`src/rtl/dmem_pkg.sv`:
```
// -----------------------------------------------------------------------------
// dmem_pkg
//
// Shared types and helpers for the data-memory access controller.
//   dmem_size_e   : access size encoding as it arrives on req_size
//   dmem_state_e  : controller sequencing states
//   is_misaligned : alignment rule for halfword/word accesses
//   is_bad_request: illegal size or misaligned, i.e. answered without memory
// -----------------------------------------------------------------------------
package dmem_pkg;

   typedef enum logic [1:0] {
      SZ_BYTE    = 2'b00,
      SZ_HALF    = 2'b01,
      SZ_WORD    = 2'b10,
      SZ_ILLEGAL = 2'b11
   } dmem_size_e;

   typedef enum logic [2:0] {
      ST_IDLE   = 3'd0,
      ST_RD     = 3'd1,
      ST_WR     = 3'd2,
      ST_RMW_RD = 3'd3,
      ST_RMW_WR = 3'd4,
      ST_RESP   = 3'd5
   } dmem_state_e;

   // Bytes can land anywhere; halfwords need an even address, words a
   // multiple of four. The illegal size is rejected separately.
   function automatic logic is_misaligned(input dmem_size_e size,
                                          input logic [1:0] offset);
      logic mis;
      mis = 1'b0;
      case (size)
         SZ_HALF: mis = offset[0];
         SZ_WORD: mis = (offset != 2'b00);
         default: mis = 1'b0;
      endcase
      return mis;
   endfunction

   function automatic logic is_bad_request(input dmem_size_e size,
                                           input logic [1:0] offset);
      return (size == SZ_ILLEGAL) || is_misaligned(size, offset);
   endfunction

endpackage

```
`src/rtl/dmem_lane_unit.sv`:
```
// -----------------------------------------------------------------------------
// dmem_lane_unit
//
// Purely combinational little-endian lane logic for the access controller.
//   mem_word    in  32  word currently returned by the memory
//   store_data  in  32  right-justified store data
//   size        in  2   access size (dmem_size_e)
//   offset      in  2   byte offset within the word
//   zero_ext    in  1   zero-extend sub-word loads instead of sign-extending
//   merged_word out 32  mem_word with the addressed lane(s) replaced
//   load_data   out 32  addressed lane(s) of mem_word, extended to 32 bits
// -----------------------------------------------------------------------------
module dmem_lane_unit
   import dmem_pkg::*;
(
   input  logic [31:0] mem_word,
   input  logic [31:0] store_data,
   input  dmem_size_e  size,
   input  logic [1:0]  offset,
   input  logic        zero_ext,
   output logic [31:0] merged_word,
   output logic [31:0] load_data
);

   logic [7:0]  byte_lane;
   logic [15:0] half_lane;

   // Store merge: byte lane = offset, halfword lanes chosen by offset[1].
   always_comb begin
      merged_word = mem_word;
      case (size)
         SZ_BYTE: merged_word[{offset, 3'b000} +: 8]     = store_data[7:0];
         SZ_HALF: merged_word[{offset[1], 4'b0000} +: 16] = store_data[15:0];
         SZ_WORD: merged_word = store_data;
         default: merged_word = mem_word;
      endcase
   end

   // Load extract and extend; the extension bit is masked off for lbu/lhu.
   always_comb begin
      byte_lane = mem_word[{offset, 3'b000} +: 8];
      half_lane = mem_word[{offset[1], 4'b0000} +: 16];
      load_data = mem_word;
      case (size)
         SZ_BYTE: load_data = {{24{byte_lane[7] & ~zero_ext}}, byte_lane};
         SZ_HALF: load_data = {{16{half_lane[15] & ~zero_ext}}, half_lane};
         default: load_data = mem_word;
      endcase
   end

endmodule

```
`src/rtl/dmem_access_ctrl.sv`:
```
// -----------------------------------------------------------------------------
// dmem_access_ctrl
//
// Sequences MEM-stage loads and stores onto a single-port, word-wide data
// memory. Sub-word stores are read-modify-write; loads are sign- or
// zero-extended. Misaligned and illegal requests are answered with an error
// and never touch the memory.
//
// Ports
//   clk, reset     clock, synchronous active-high reset
//   req_valid/req_ready                   request handshake
//   req_write, req_size, req_unsigned     request type
//   req_addr, req_wdata                   byte address, right-justified data
//   rsp_valid/rsp_ready                   response handshake
//   rsp_rdata, rsp_err                    extended load data, error flag
//   mem_we, mem_addr, mem_wdata           memory command (word aligned)
//   mem_rdata, mem_err                    memory read data (one cycle late)
//   busy                                  controller not idle
// -----------------------------------------------------------------------------
module dmem_access_ctrl
   import dmem_pkg::*;
#(
   parameter int ADDR_W = 32,
   parameter int DATA_W = 32
)(
   input  logic              clk,
   input  logic              reset,
   input  logic              req_valid,
   output logic              req_ready,
   input  logic              req_write,
   input  logic [1:0]        req_size,
   input  logic              req_unsigned,
   input  logic [ADDR_W-1:0] req_addr,
   input  logic [DATA_W-1:0] req_wdata,
   output logic              rsp_valid,
   input  logic              rsp_ready,
   output logic [DATA_W-1:0] rsp_rdata,
   output logic              rsp_err,
   output logic              mem_we,
   output logic [ADDR_W-1:0] mem_addr,
   output logic [DATA_W-1:0] mem_wdata,
   input  logic [DATA_W-1:0] mem_rdata,
   input  logic              mem_err,
   output logic              busy
);

   // The lane logic is written for a 32-bit word only.
   if (DATA_W != 32) begin : g_data_w_check
      $error("dmem_access_ctrl: DATA_W must be 32");
   end

   dmem_state_e       state_q;
   dmem_state_e       state_d;

   dmem_size_e        size_q;
   logic              zero_ext_q;
   logic [1:0]        offset_q;
   logic [DATA_W-1:0] wdata_q;
   logic [ADDR_W-1:0] mem_addr_q;
   logic [DATA_W-1:0] rsp_rdata_q;
   logic              rsp_err_q;
   logic              load_pending_q;

   dmem_size_e        req_size_e;
   logic              req_bad;
   logic              accept;
   logic              in_access;
   logic [31:0]       merged_word;
   logic [31:0]       load_data;

   assign req_size_e = dmem_size_e'(req_size);
   assign req_bad    = is_bad_request(req_size_e, req_addr[1:0]);
   assign accept     = req_valid && (state_q == ST_IDLE);
   assign in_access  = (state_q == ST_RD)     || (state_q == ST_WR) ||
                       (state_q == ST_RMW_RD) || (state_q == ST_RMW_WR);

   dmem_lane_unit u_lane (
      .mem_word    (mem_rdata),
      .store_data  (wdata_q),
      .size        (size_q),
      .offset      (offset_q),
      .zero_ext    (zero_ext_q),
      .merged_word (merged_word),
      .load_data   (load_data)
   );

   // State register.
   always_ff @(posedge clk) begin
      if (reset) begin
         state_q <= ST_IDLE;
      end else begin
         state_q <= state_d;
      end
   end

   // Next-state logic. Rejected requests skip memory and respond next cycle.
   always_comb begin
      state_d = state_q;
      case (state_q)
         ST_IDLE: begin
            if (req_valid) begin
               if (req_bad) begin
                  state_d = ST_RESP;
               end else if (!req_write) begin
                  state_d = ST_RD;
               end else if (req_size_e == SZ_WORD) begin
                  state_d = ST_WR;
               end else begin
                  state_d = ST_RMW_RD;
               end
            end
         end
         ST_RD:     state_d = ST_RESP;
         ST_WR:     state_d = ST_RESP;
         ST_RMW_RD: state_d = ST_RMW_WR;
         ST_RMW_WR: state_d = ST_RESP;
         ST_RESP: begin
            if (rsp_ready) begin
               state_d = ST_IDLE;
            end
         end
         default:   state_d = ST_IDLE;
      endcase
   end

   // Request capture and response registers.
   // Memory read data only arrives in the first RESP cycle, so that cycle
   // forwards the extracted value directly (load_pending_q) and the register
   // captures it for any following stall cycles.
   always_ff @(posedge clk) begin
      if (reset) begin
         size_q         <= SZ_BYTE;
         zero_ext_q     <= 1'b0;
         offset_q       <= 2'b00;
         wdata_q        <= '0;
         mem_addr_q     <= '0;
         rsp_rdata_q    <= '0;
         rsp_err_q      <= 1'b0;
         load_pending_q <= 1'b0;
      end else begin
         load_pending_q <= (state_q == ST_RD);

         if (accept) begin
            size_q      <= req_size_e;
            zero_ext_q  <= req_unsigned;
            offset_q    <= req_addr[1:0];
            wdata_q     <= req_wdata;
            rsp_rdata_q <= '0;
            rsp_err_q   <= req_bad;
            // Rejected requests leave the memory bus untouched.
            if (!req_bad) begin
               mem_addr_q <= {req_addr[ADDR_W-1:2], 2'b00};
            end
         end

         if (in_access && mem_err) begin
            rsp_err_q <= 1'b1;
         end

         if (load_pending_q && !rsp_err_q) begin
            rsp_rdata_q <= load_data;
         end
      end
   end

   // Output decode. The write strobe is killed while reset is high so an
   // access in flight cannot leave a partial write behind.
   always_comb begin
      req_ready = 1'b0;
      rsp_valid = 1'b0;
      busy      = 1'b1;
      mem_we    = 1'b0;
      mem_wdata = '0;
      case (state_q)
         ST_IDLE: begin
            req_ready = 1'b1;
            busy      = 1'b0;
         end
         ST_WR: begin
            mem_we    = 1'b1;
            mem_wdata = wdata_q;
         end
         ST_RMW_WR: begin
            mem_we    = 1'b1;
            mem_wdata = merged_word;
         end
         ST_RESP: begin
            rsp_valid = 1'b1;
         end
         default: begin
            mem_we = 1'b0;
         end
      endcase
      if (reset) begin
         mem_we = 1'b0;
      end
   end

   assign mem_addr  = mem_addr_q;
   assign rsp_err   = rsp_err_q;
   assign rsp_rdata = (load_pending_q && !rsp_err_q) ? load_data : rsp_rdata_q;

endmodule

```
`config.mk`:
```
export PLATFORM = ihp-sg13g2
export DESIGN_NAME = dmem_access_ctrl
export DESIGN_NICKNAME = d
export VERILOG_FILES = /design/src/rtl/dmem_pkg.sv /design/src/rtl/dmem_lane_unit.sv /design/src/rtl/dmem_access_ctrl.sv
export SDC_FILE = /design/constraint.sdc
export NUM_CORES = 1
export LEC_CHECK = 0
export ABC_AREA = 0
export BUFFER_PORTS_ARGS = -buffer_cell sg13g2_buf_1
export CORE_MARGIN = 24
export CORE_UTILIZATION = 45
export CTS_BUF_LIST = sg13g2_buf_16
export CTS_CLUSTER_SIZE = 8
export DETAILED_ROUTE_END_ITERATION = 12
export GPL_ROUTABILITY_DRIVEN = 0
export PLACE_DENSITY = 0.72
export SETUP_SLACK_MARGIN = 0.15
export SLEW_MARGIN = 20
export SYNTH_ARGS = -nofsm -noshare
export SYNTH_HDL_FRONTEND = slang
export SYNTH_SLANG_ARGS = --single-unit
```
`constraint.sdc`:
```
create_clock -name clk -period 1 [get_ports clk]
set_input_delay 0.2 -clock clk [delete_from_list [all_inputs] [get_ports clk]]
set_output_delay 0.2 -clock clk [all_outputs]
set_load 0.1 [all_outputs]
```
== Word level (Yosys, flattened, before mapping) ==
Index checks and enable logic that the tools add are counted.
Widths: inputs -> output; s select.

* Div/mod/pow operators: 0
* Bitwise gates (word level): 4
* $lt $le $gt $ge: 0
* Add/subtract/negate cells: 2
* Shifts and indexed selects: 6
* Equality and inequality tests: 12
* Mux-type cells: 22
* $mul: 0
* Reductions and logical operators: 17

{| class="wikitable"
|+ Operators with widths
! kind !! number
|-
| $pmux 32 s2 || 2
|-
| $mux 32 || 3
|-
| $pmux 32 s3 || 1
|-
| $bwmux 32 || 2
|-
| $shift 16x7->32 const A || 1
|-
| $shift 8x7->32 const A || 1
|-
| $shiftx 16x7->32 || 1
|-
| $shiftx 32x6->16 || 1
|-
| $shiftx 32x6->8 || 1
|-
| $shiftx 8x7->32 || 1
|-
| $neg 5->7 || 2
|-
| $pmux 3 s4 || 1
|-
| $mux 3 || 3
|-
| $mux 1 || 8
|-
| $eq 2x2->1 const B || 3
|-
| $eq 3x2->1 const B || 2
|-
| $eq 3x3->1 const B || 2
|-
| $reduce_bool 2->1 || 3
|-
| $eq 2x1->1 const B || 2
|-
| $logic_or 1x1->1 || 4
|-
| $ne 2x2->1 const B || 2
|-
| $reduce_and 2->1 || 2
|-
| $eq 3x1->1 const B || 1
|-
| $logic_and 1x1->1 || 3
|-
| 9 further kinds || 11
|}

* Memories kept: 0
* RAM bits: 0
* Memory bits (read-only): 0
* Bits in registers: 104
* Output and inout bits: 101
* Word-level logic and storage cells: 72
* Bits of input ports: 105
* Latch bits: 0

== Longest topological paths before layout ==
Gate-level depths: netlist of the first run.

* Depth after elaboration: 6
* Mapped depth: 10
* Gate-level depth less buffers: 6

== Hierarchy ==
Synthesis of the first run repeated with hierarchy kept, for this count alone.

* Cell total of the unflattened synthesis: 830
* Area total of the unflattened synthesis: 12297.2 um^2

{| class="wikitable"
|+ Modules (own cells, without submodules)
! module !! times used !! area each (um^2) !! cells an instance
|-
| dmem_access_ctrl || 1 || 9583.0 || 553
|-
| dmem_lane_unit || 1 || 2714.2 || 277
|}

== Worst setup path before layout of the first run ==
Ideal clock, no wire load.

* Path type: register to output
* Start point: reg rsp_err_q, in the netlist rsp_err
* End point: out rsp_rdata[12]
* Data arrival time: 1.639 ns
* Path buffers: 3
* Setup slack: -0.839 ns
* Required time: 0.800 ns
* Cell stages (with the launch flop): 6
* Cells stage by stage: dfrbpq_1 nand2b_1 buf_1 buf_2 buf_1 o21ai_1

* Longest elaborated chain between the ends: 3

{| class="wikitable"
|+ RTL lines
! item !! RTL line !! text
|-
| start, declared || dmem_access_ctrl.sv:61 || <nowiki>logic rsp_err_q;</nowiki>
|-
| start signal, assigned || dmem_access_ctrl.sv:149 || <nowiki>rsp_err_q <= req_bad;</nowiki>
|-
| $logic_not 1->1 || dmem_access_ctrl.sv:201 || <nowiki>assign rsp_rdata = (load_pending_q && !rsp_err_q) ? load_data : rsp_rdata_q;</nowiki>
|-
| $logic_and 1x1->1 || dmem_access_ctrl.sv:201 ||
|-
| $mux 32 || dmem_access_ctrl.sv:201 ||
|-
| end, declared || dmem_access_ctrl.sv:37 || <nowiki>output logic [DATA_W-1:0] rsp_rdata,</nowiki>
|}

No other way between the ends.

== Final worst setup path of the first run ==
* Start point: reg size_q[1]
* End point: out mem_wdata[8]

* Longest elaborated chain between the ends: 3

{| class="wikitable"
|+ RTL lines
! item !! RTL line !! text
|-
| start, declared || dmem_access_ctrl.sv:55 || <nowiki>dmem_size_e size_q;</nowiki>
|-
| start signal, assigned || dmem_access_ctrl.sv:144 || <nowiki>size_q <= req_size_e;</nowiki>
|-
| $eq 2x2->1, or another cell as far along || dmem_lane_unit.sv:31 || <nowiki>case (size)</nowiki>
|-
| $pmux 32 s3 (*) || dmem_lane_unit.sv:31 ||
|-
| $pmux 32 s2 (*) || dmem_access_ctrl.sv:174 || <nowiki>case (state_q)</nowiki>
|-
| end, declared || dmem_access_ctrl.sv:41 || <nowiki>output logic [DATA_W-1:0] mem_wdata,</nowiki>
|}

Mark *: on every way between the ends. The rest lies on a longest branch, timed or not.

==> results of run 1 <==
[sequential cells by signal, indices dropped and copies added (netlist names)]
register / cells
rsp_rdata_q: 32
wdata_q: 32
mem_addr: 30
state_q: 3
offset_q: 2
size_q: 2
load_pending_q: 1
rsp_err: 1
zero_ext_q: 1
[where the power goes]
group	internal, W	switching, W	total, W
Sequential	0.00591	0.0000916	0.00600
Combinational	0.00197	0.00241	0.00437
Clock	0.00250	0.00135	0.00385
[cells by family (layout without fill, tap and decap cells)]
group / count (synthesis) / after routing
other: 2 / 106
DFF: 104 / 104
and+or+nand+nor: 349 / 349
AOI/OAI and AO/OA: 260 / 260
buffers and inverters: 151 / 608
muxes: 33 / 33
[worst min-delay path by stage]
stage,start,end,slack [ns],depth (start not counted)
detailed placement,rsp_rdata_q[15],rsp_rdata_q[15],0.28,2
CTS,req_wdata[27],wdata_q[27],0.12,3
finish,req_wdata[25],wdata_q[25],0.15,3
floorplan,rsp_rdata_q[10],rsp_rdata_q[10],0.27,2
global route,req_addr[15],mem_addr[15],0.12,3
global placement,rsp_rdata_q[15],rsp_rdata_q[15],0.28,2
[layer usage]
metal	track usage (%)	up-vias	wire length, µm
Metal1	-	4220	-
Metal5	0	-	20
Metal2	27.5	3968	22100
Metal4	0.441	6	2860
Metal3	16.4	439	17500
[per-stage QoR]
stage / area, µm² / instances / worst slack, ns / setup TNS [ns] / utilization, %
2_1_floorplan: 14500 / 1003 / -0.668 / -68.45 / -
3_3_place_gp: 18400 / 1386 / -0.331 / -35.03 / 65.0
3_5_place_dp: 18400 / 1388 / -0.552 / -41.77 / 65.0
4_1_cts: 19800 / 1435 / -0.532 / -44.28 / 69.9
5_1_grt: 21500 / 1460 / -0.653 / -69.18 / 76.1
6_report: 21500 / 1460 / -0.562 / -58.74 / 76.1
[cell usage after synthesis, types with 3 or more instances]
library cell / count
a21o_1: 7
a21oi_1: 83
a21oi_2: 13
a221oi_1: 35
a22oi_1: 39
and2_1: 9
and3_1: 7
buf_1: 41
buf_2: 27
buf_4: 11
buf_8: 20
dfrbpq_1: 104
inv_1: 48
mux2_1: 31
nand2_1: 135
nand2_2: 12
nand2b_1: 23
nand3_1: 79
nand3b_1: 19
nor2_1: 26
nor2b_1: 11
nor3_1: 4
nor4_2: 3
o21ai_1: 83
or2_1: 14
[worst max-delay path: stages, from the launching register on]
cell and delay, ns:
dfrbpq_2 0.24, buf_2 0.11, nor2b_2 0.16, a221oi_1 0.07, buf_2 0.12, nand3b_1 0.14, nand3_1 0.09, buf_4 0.12
buf_16 0.09
[final cells by class]
| class | instances | area (µm²) |
|---|---|---|
| Inverter | 50 | 290 |
| Clock buffer | 17 | 771 |
| Sequential cell | 104 | 5110 |
| Tie cell | 106 | 769 |
| Clock inverter | 14 | 76.2 |
| Fill cell | 1153 | 6770 |
| Multi-Input combinational cell | 642 | 6840 |
| Timing Repair Buffer | 527 | 7640 |
[what timing repair did]
action | 4_1_cts | 5_1_grt
gates resized for setup | 63 | 160
setup buffers | 17 | 25
pin swaps | 62 | 105
setup endpoints to repair | 194 | 202
==> metrics.txt, run 1 <==
fmax 640 MHz; main combinational cell family by area after synthesis simple AND/OR/NAND/NOR gates; CTS tree built; wire length of the first global-routing pass 58600 µm; WHS 0.151 ns; period utilization 156%; worst min path class input port to flop; wire per inst 29.0 µm; most common cell after layout, fill and taps aside buf_1; most frequent cells in the layout buf_1 (278), buf_8 (123), tiehi (104); Starting Density 46.2%; Critical Path End mem_wdata[8]; post-route minimum period 1.56 ns; port bufs 203; skew final 0.00938 ns; final worst setup slack -0.562 ns; vias 8633; Nets 1553; LEAKAGE 664 nW; fraction of layout instances using a drive strength above 1 28.4%; Clock Tree Buf Depth 2; PD cells 662 nW/µm²; R2R setup slack -0.34 ns; final number of hold-violating endpoints 0; max-fanout violation count 1; total die area 47700 µm²; htree depth 4; GRT Total Usage 10.8%; gr ovfl total 0; Post-Syn Instances 899; Pwr Total 0.0142 W; Area Overhead vs Synth 64.5%; Slew Limit Fails 0; simple-gate portion of the synthesized area 23.4%; crit path from size_q[1]; Primary FF master, synth dfrbpq_1; most area-hungry cell type in the Yosys netlist dfrbpq_1; CTS Buf Count 17; required time worst endpoint 0.80 ns; Via density 5.91; Syn. warnings 1; final setup fails 170; worst reg2reg path depth 8; Max IR drop VDD 0.0159 V; width of the die 218 µm; Cell Area, Synth 13100 µm²; post-synthesis xor/xnor area fraction 0%; Rows 44; clk slew on worst S/H paths 0.03 ns; critical path arrival 1.36 ns; compound-cell area share of the yosys netlist 20.8%; Die Height 218 µm; post-synthesis sequential area ratio 39.0%; Synth top area share 39.0%; hold buffers post-CTS 0; RR Startpoint offset_q[1]; I/O pin total 206; Syn Area/Cell 14.5 µm²; Worst Tran Pin Value 0.260 ns; Placeable Area 28300 µm²; startpoint types flop; diode count 0; Synth Register Bits 104; number of library cell types mapped by synthesis 35; Crit Reg-Reg Endpoint rsp_rdata_q[27]; RSZ-0062 raised after global routing yes; Root Buffer Master buf_16; Initial DRT Pass Iterations 5; run status finished, violations left; worst-path maximum fanout 8; synth top area cells dfrbpq_1 (39%), nand2_1 (7.5%), a21oi_1 (5.8%), o21ai_1 (5.8%), nand3_1 (5.5%); vias in the first global route 8292; Post-route DRC 0; Skew-Pair Late Insertion Delay 0.22 ns; Slew HR 89.6%; multiplexer share of the synthesized area 4.89%; Max-Cap Viols 0; Routed Antenna Nets 0; largest net degree at the start of global routing 17; Post-Route WL 42400 µm; drt first-iter violations 765; WS Path Type flop to output pin; violated checks max-fanout violations, negative setup slack; Critical Path End Type output pin; CTS sink cnt 104; Tap Count 0; detailed placement HPWL 32600 µm; initial antenna violation count 0
No activity file was read; power rests on OpenSTA's default activity.
==> run 2: changes to the inputs <==
--- a/config.mk
+++ b/config.mk
@@ -5,15 +5,15 @@
 export SDC_FILE = /design/constraint.sdc
 export NUM_CORES = 1
 export LEC_CHECK = 0
-export ABC_AREA = 0
+export ABC_AREA = 1
 export BUFFER_PORTS_ARGS = -buffer_cell sg13g2_buf_1
-export CORE_MARGIN = 24
+export CORE_MARGIN = 20
 export CORE_UTILIZATION = 45
 export CTS_BUF_LIST = sg13g2_buf_16
 export CTS_CLUSTER_SIZE = 8
 export DETAILED_ROUTE_END_ITERATION = 12
 export GPL_ROUTABILITY_DRIVEN = 0
-export PLACE_DENSITY = 0.72
+export PLACE_DENSITY = 0.74
 export SETUP_SLACK_MARGIN = 0.15
 export SLEW_MARGIN = 20
 export SYNTH_ARGS = -nofsm -noshare
==> run 2 against run 1 <==
Net effect:
- the run still ends with max-fanout violations, negative setup slack unresolved
- via count decreased by 6.4%
- first-iteration DRC count is 4.6% higher
- die area decreased by 18%
- global-route usage is 0.89 points higher
- total power up 30%
- register-to-register slack got worse by 0.28 ns
- cell area down 7.5%
- synthesized cell count is 5.3% lower
- critical endpoint is now rsp_rdata[11]
- highest routed layer unchanged
==> metrics.txt, run 2 <==
Root Buffer Master buf_16; critical path arrival 1.43 ns (+0.07 ns); CTS sink cnt 104 (unchanged); WS Path Type flop to output pin; most frequent cells in the layout buf_1 (283), o21ai_1 (172), inv_1 (140); most common cell in the netlist o21ai_1; worst-path maximum fanout 7 (-1); Skew-Pair Late Insertion Delay 0.22 ns (about the same); final number of hold-violating endpoints 0 (unchanged); Max-Cap Viols 0 (unchanged); Hold Path Depth 3 (unchanged); htree depth 4 (unchanged); period utilization 163% (+6.3 points); run status finished, violations left; gr ovfl total 0 (unchanged); post-synthesis sequential area ratio 45.4% (+6.4 points); Area Overhead vs Synth 76.9%; R2R setup slack -0.62 ns (-0.28 ns); most common library cells after synthesis o21ai_1 (172), nand2_1 (148), inv_1 (135), a21oi_1 (106), dfrbpq_1 (104); Final Non-Filler Cells 1442 (-1.2%); dpl cell area 16700 µm² (-9.2%); worst-path cell chain inv_2 -> nand2_2 -> nor2_1 -> nor2_2 -> nand2_2 -> nand3_1 -> buf_4 -> buf_8 -> nand2_1 -> nand2_2 -> o21ai_1 -> buf_8; detailed placement HPWL 27600 µm (-15%); number of library cell types mapped by synthesis 25 (-29%); vias in the first global route 7369 (-11%); Max IR drop VDD 0.0173 V (+9.0%); most used cell, CP nand2_2; HP Start req_wdata[11]; clk slew on worst S/H paths 0.03 ns (about the same); I/O pin total 206 (unchanged); Post-Route WL 38300 µm (-9.7%); post-route cell area 19900 µm² (-7.5%); Rows 41 (-6.8%); Pwr Total 0.0185 W (+30%); Cell Area, Synth 11200 µm² (-14%); Placeable Area 24400 µm² (-14%); Metal4 Use GR 0.910% (+0.47 points); initial antenna violation count 0 (unchanged); worst reg2reg path depth 18 (+10); Starting Density 46.0% (-0.19 points); Routed Antenna Nets 0 (unchanged); most common cell after layout, fill and taps aside buf_1; Tap Count 0 (unchanged); Syn. warnings 1 (unchanged); skew final 0.00567 ns (-0.00371 ns); largest net degree at the start of global routing 17 (unchanged); RR Startpoint size_q[1]; Die Height 198 µm (-9.3%); LEAKAGE 522 nW (-21%); Slew HR 89.8% (+0.14 points); port bufs 203 (unchanged); Synth Register Bits 104 (unchanged); drt first-iter violations 800 (+4.6%); Syn Area/Cell 13.2 µm² (-9.2%); worst min path class input port to flop; Clock Tree Buf Depth 2 (unchanged); Primary FF master, synth dfrbpq_1; total die area 39200 µm² (-18%); fmax 615 MHz (-3.9%); RSZ-0062 raised after global routing yes; Critical Path End Type output pin; violated checks max-fanout violations, negative setup slack; Initial DRT Pass Iterations 5 (unchanged); Worst Tran Pin Value 0.256 ns (-0.00361 ns); vias 8083 (-6.4%); max-fanout violation count 1 (unchanged); Final TNS setup -68.60 ns (-9.86 ns); Worst path slowest cell dfrbpq_2; required time worst endpoint 0.80 ns (about the same); wire per inst 26.6 µm (-8.5%); Via density 5.61 (-5.2%); GRT Metal3 Usage 16.1% (-0.25 points); diode count 0 (unchanged); CTS tree built; Worst path max stage delay 0.21 ns (-0.03 ns); Slew Limit Fails 0 (unchanged); most area-hungry cell type in the Yosys netlist dfrbpq_1; fraction of layout instances using a drive strength above 1 29.8% (+1.3 points); Hold EP wdata_q[11]; Metal2 usage 31.5% (+4.0 points); Crit Reg-Reg Endpoint rsp_rdata_q[5]; Post-route DRC 0 (unchanged); final setup fails 171 (+0.59%); post-route minimum period 1.63 ns (+0.0631 ns); CTS Buf Count 17 (unchanged); startpoint types flop; Synth top area share 45.4% (+6.4 points); Top Usage Layer GRT Metal2; placed insts 1333 (-4.0%); synth top area cells dfrbpq_1 (45%), o21ai_1 (14%), nand2_1 (9.6%), a21oi_1 (8.6%), inv_1 (6.5%); PD cells 929 nW/µm² (+40%); Nets 1534 (-1.2%); final worst setup slack -0.625 ns (-0.0631 ns); Post-Syn Instances 851 (-5.3%); width of the die 198 µm (-9.3%); wire length of the first global-routing pass 51600 µm (-12%); GRT Total Usage 11.7% (+0.89 points)
[run 2: cell types whose count changed after synthesis, moves of 23 or more]
cell,delta
o21ai_1,+89
a21oi_1,+23
inv_1,+87
nand3_1,-54
a221oi_1,-35
mux2_1,-31
[run 2: per-layer routing]
metal	part of all wire, %	wire length (µm)	vias to the layer above
Metal4	8.9	3400	14
Metal5	0.13	49	-
Metal1	-	-	3925
Metal2	54	20500	3654
Metal3	37	14300	490
[run 2: through the flow]
stage | worst slack [ns] | hold slack, ns | util (%)
after CTS | -0.573 | 0.120 | 76.0
after global placement | -0.361 | 0.274 | 68.4
after detailed placement | -0.416 | 0.279 | 68.4
after floorplan | -0.701 | 0.272 | -
final | -0.625 | 0.143 | 81.4
after global routing | -0.727 | 0.141 | 81.4
[run 2: repair_timing]
item                                    CTS  global route
gates cloned                              0             0
gates resized for setup                 104           136
setup buffers                            47            30
endpoints found under the setup margin  174           200
pin swaps                                35            51
hold buffers                              0             0
[run 2: cells by family (layout without fill, tap and decap cells)]
group | after synthesis | count (layout) | synth area share, %
buf+inv | 196 | 683 | 11.6
compound gates | 311 | 311 | 26.0
simple gates | 238 | 238 | 16.9
other cells | 2 | 106 | 0.129
flops | 104 | 104 | 45.4
[run 2: power by group]
part / internal (W) / switching (W)
registers: 0.00634 / 0.000245
logic: 0.00343 / 0.00464
clock network: 0.00250 / 0.00132
total: 0.0123 / 0.00620
[run 2: worst max path at each step]
| stage | from | to | slack, ns | cells after the start |
|---|---|---|---|---|
| 2_1_floorplan | size_q[0] | mem_wdata[0] | -0.70 | 8 |
| 5_1_grt | offset_q[1] | rsp_rdata[11] | -0.73 | 12 |
| 3_3_place_gp | offset_q[1] | rsp_rdata[31] | -0.36 | 12 |
| 3_5_place_dp | offset_q[1] | rsp_rdata[3] | -0.42 | 8 |
| 6_report | offset_q[1] | rsp_rdata[11] | -0.63 | 12 |
| 4_1_cts | offset_q[1] | rsp_rdata[24] | -0.57 | 10 |
[run 2: critical path: cells and delay by family (launching register included)]
family,cells,cell delay (ns)
flip-flops,1,0.21
AO/OA/AOI/OAI,1,0.08
buffers and inverters,4,0.39
AND/OR/NAND/NOR,7,0.51
[run 2: cell type report]
cell class | count | area (µm²)
inverter | 139 | 838
multi-input combinational | 549 | 5360
clock inverter | 15 | 81.6
sequential | 104 | 5110
clock buffer | 17 | 771
timing repair buffer | 512 | 6940
fill | 861 | 4530
tie | 106 | 769
==> run 3: changes to the inputs <==
--- a/config.mk
+++ b/config.mk
@@ -13,9 +13,10 @@
 export CTS_CLUSTER_SIZE = 8
 export DETAILED_ROUTE_END_ITERATION = 12
 export GPL_ROUTABILITY_DRIVEN = 0
-export PLACE_DENSITY = 0.74
+export PLACE_DENSITY = 0.71
 export SETUP_SLACK_MARGIN = 0.15
 export SLEW_MARGIN = 20
 export SYNTH_ARGS = -nofsm -noshare
 export SYNTH_HDL_FRONTEND = slang
 export SYNTH_SLANG_ARGS = --single-unit
+export TNS_END_PERCENT = 30
==> constraint.sdc (replaced) <==
create_clock -name clk -period 1.5 [get_ports clk]
set_input_delay 0.3 -clock clk [delete_from_list [all_inputs] [get_ports clk]]
set_output_delay 0.3 -clock clk [all_outputs]
set_load 0.1 [all_outputs]
==> run 3 against run 2 <==
Net effect:
- the run still ends with max-fanout violations, negative setup slack unresolved
- clock power decreased by 34%
- global-route usage decreased by 0.83 points
- critical path depth decreased by 1
- total power decreased by 40%
- clock-buffer cell count unchanged
- worst setup slack improved by 0.36 ns
- routed wire length decreased by 14%
- sequential cell count unchanged
- clock skew increased by 0.0010 ns
- highest routed layer unchanged
- combinational power decreased by 49%
- cell count decreased by 4.7%
==> metrics.txt, run 3 (synthesized netlist as in run 2, its figures left out) <==
filler cell count 1165 (+35%); most frequent cells in the layout buf_1 (314), o21ai_1 (172), inv_1 (144); Worst path slowest cell dfrbpq_2; worst-path maximum fanout 8 (+1); required time worst endpoint 1.20 ns (+0.40 ns); Max IR drop VDD 0.0280 V (+62%); Slew Limit Fails 0 (unchanged); clk slew on worst S/H paths 0.03 ns (about the same); post-route minimum period 1.77 ns; critical path arrival 1.47 ns (+0.04 ns); worst min path class input port to flop; startpoint types flop; Post-route DRC 0 (unchanged); Critical Path End Type output pin; largest net degree at the start of global routing 17 (unchanged); fraction of layout instances using a drive strength above 1 17.5% (-12 points); CTS Buf Count 17 (unchanged); initial antenna violation count 0 (unchanged); Die Height 198 µm (unchanged); Routed Antenna Nets 0 (unchanged); Placeable Area 24400 µm² (unchanged); PD cells 635 nW/µm² (-32%); Starting Density 46.0% (unchanged); wire length of the first global-routing pass 47900 µm (-7.2%); fmax 566 MHz; WHS 0.244 ns (+0.101 ns); Post-Route WL 33100 µm (-14%); Nets 1466 (-4.4%); Initial DRT Pass Iterations 4 (-1); hold buffers post-CTS 0 (unchanged); Max-Cap Viols 0 (unchanged); final number of hold-violating endpoints 0 (unchanged); Slew HR 82.6% (-7.1 points); most common cell after layout, fill and taps aside buf_1; RSZ-0062 raised after global routing yes; Tap Count 0 (unchanged); Worst path max stage delay 0.24 ns (+0.03 ns); port bufs 203 (unchanged); LEAKAGE 588 nW (+13%); Root Buffer Master buf_16; most used cell, CP buf_8; htree depth 4 (unchanged); max-fanout violation count 1 (unchanged); Skew-Pair Late Insertion Delay 0.22 ns (about the same); critical path's top delay family buffers and inverters; Worst Path Buf+Inv 5 (+1); wire per inst 24.1 µm (-9.3%); I/O pin total 206 (unchanged); diode count 0 (unchanged); Via density 5.30 (-5.4%); Area Overhead vs Synth 54.3%; vias 7283 (-9.9%); Worst Tran Pin Value 0.436 ns (+0.179 ns); total die area 39200 µm² (unchanged); gr ovfl total 0 (unchanged); CTS tree built; skew final 0.00671 ns (+0.00104 ns); WS Path Type flop to output pin; Final TNS setup -11.80 ns (+56.80 ns); detailed placement HPWL 26300 µm (-5.0%); GRT Total Usage 10.8% (-0.83 points); Rows 41 (unchanged); violated checks max-fanout violations, negative setup slack; final worst setup slack -0.267 ns (+0.358 ns); worst-path cell chain buf_8 -> nand3_1 -> nand2_2 -> nand3_1 -> buf_8 -> buf_8 -> nand3_1 -> nand2_1 -> buf_1 -> o21ai_1 -> buf_8; drt first-iter violations 409 (-49%); Clock Tree Buf Depth 2 (unchanged); period utilization 118%; CTS sink cnt 104 (unchanged); run status finished, violations left; vias in the first global route 6896 (-6.4%); final setup fails 68 (-60%); width of the die 198 µm (unchanged)
run 3: cell count changes in the layout (fill, tap and decap cells not counted), moves of 4 or more:
cell     delta
a21oi_1    +29
a21oi_2    -29
buf_1      +31
buf_16     -21
buf_2      -12
buf_4      -29
buf_8      -37
inv_1       +4
nand2_1    +47
nand2_2    -47
nor2_1      +4
nor2_2      -4
run 3: power by group:
part / switching, W / total [W] / internal (W)
combinational: 0.00270 / 0.00411 / 0.00141
sequential: 0.000167 / 0.00439 / 0.00422
clock: 0.000841 / 0.00251 / 0.00167
run 3: area by class of cell:
type / instances / area (µm²) / share of cell area, %
Clock buffer: 17 / 771 / 4.45
Timing Repair Buffer: 444 / 4810 / 27.8
Multi-Input combinational cell: 549 / 5000 / 28.8
Clock inverter: 15 / 81.6 / 0.471
Tie cell: 106 / 769 / 4.44
Sequential cell: 104 / 5100 / 29.5
Inverter: 139 / 793 / 4.58
run 3: worst reg2reg max path: stages, from the launching register on:
cell and delay, ns:
dfrbpq_2 0.24, buf_8 0.10, nand3_1 0.12, nand2_2 0.05, nand3_1 0.13, buf_8 0.13
buf_8 0.08, nand3_1 0.04, nand2_1 0.07, buf_1 0.08, buf_1 0.07, buf_1 0.07
buf_2 0.08, buf_2 0.07, buf_1 0.07, buf_1 0.07, buf_1 0.06, buf_2 0.07
a21oi_2 0.05
run 3: timing repair:
item	in CTS	in global routing
cloned	0	0
pin swaps	21	15
setup buffers	61	23
setup endpoints to repair	94	85
gates resized for setup	54	51
run 3: stage by stage:
step / cell area [µm²] / setup WS (ns) / utilization [%] / cells / total power, W
floorplan: 12100 / -0.302 / - / 955 / 0.00684
global placement: 15400 / -0.00231 / 63.0 / 1257 / 0.00807
detailed placement: 15400 / -0.0346 / 63.0 / 1258 / 0.00812
CTS: 16900 / -0.155 / 69.4 / 1351 / 0.0108
global route: 17300 / -0.374 / 71.0 / 1374 / 0.0114
finish: 17300 / -0.267 / 71.0 / 1374 / 0.0110
run 3: path summary, 6_finish.rpt:
| path | endpoint | depth (start not counted) | startpoint | slack [ns] |
|---|---|---|---|---|
| min | wdata_q[10] | 3 | req_wdata[10] | 0.24 |
| min reg2reg | mem_addr[28] | 2 | mem_addr[28] | 0.28 |
| max | rsp_rdata[19] | 11 | offset_q[1] | -0.27 |
| max reg2reg | rsp_rdata_q[19] | 18 | offset_q[1] | -0.26 |
run 3: routing by layer:
layer,routed length [µm],up-vias,track usage (%)
Metal5,6,-,0
Metal4,1930,2,0
Metal3,13600,278,15.9
Metal2,17600,3218,29.0
Metal1,-,3785,-
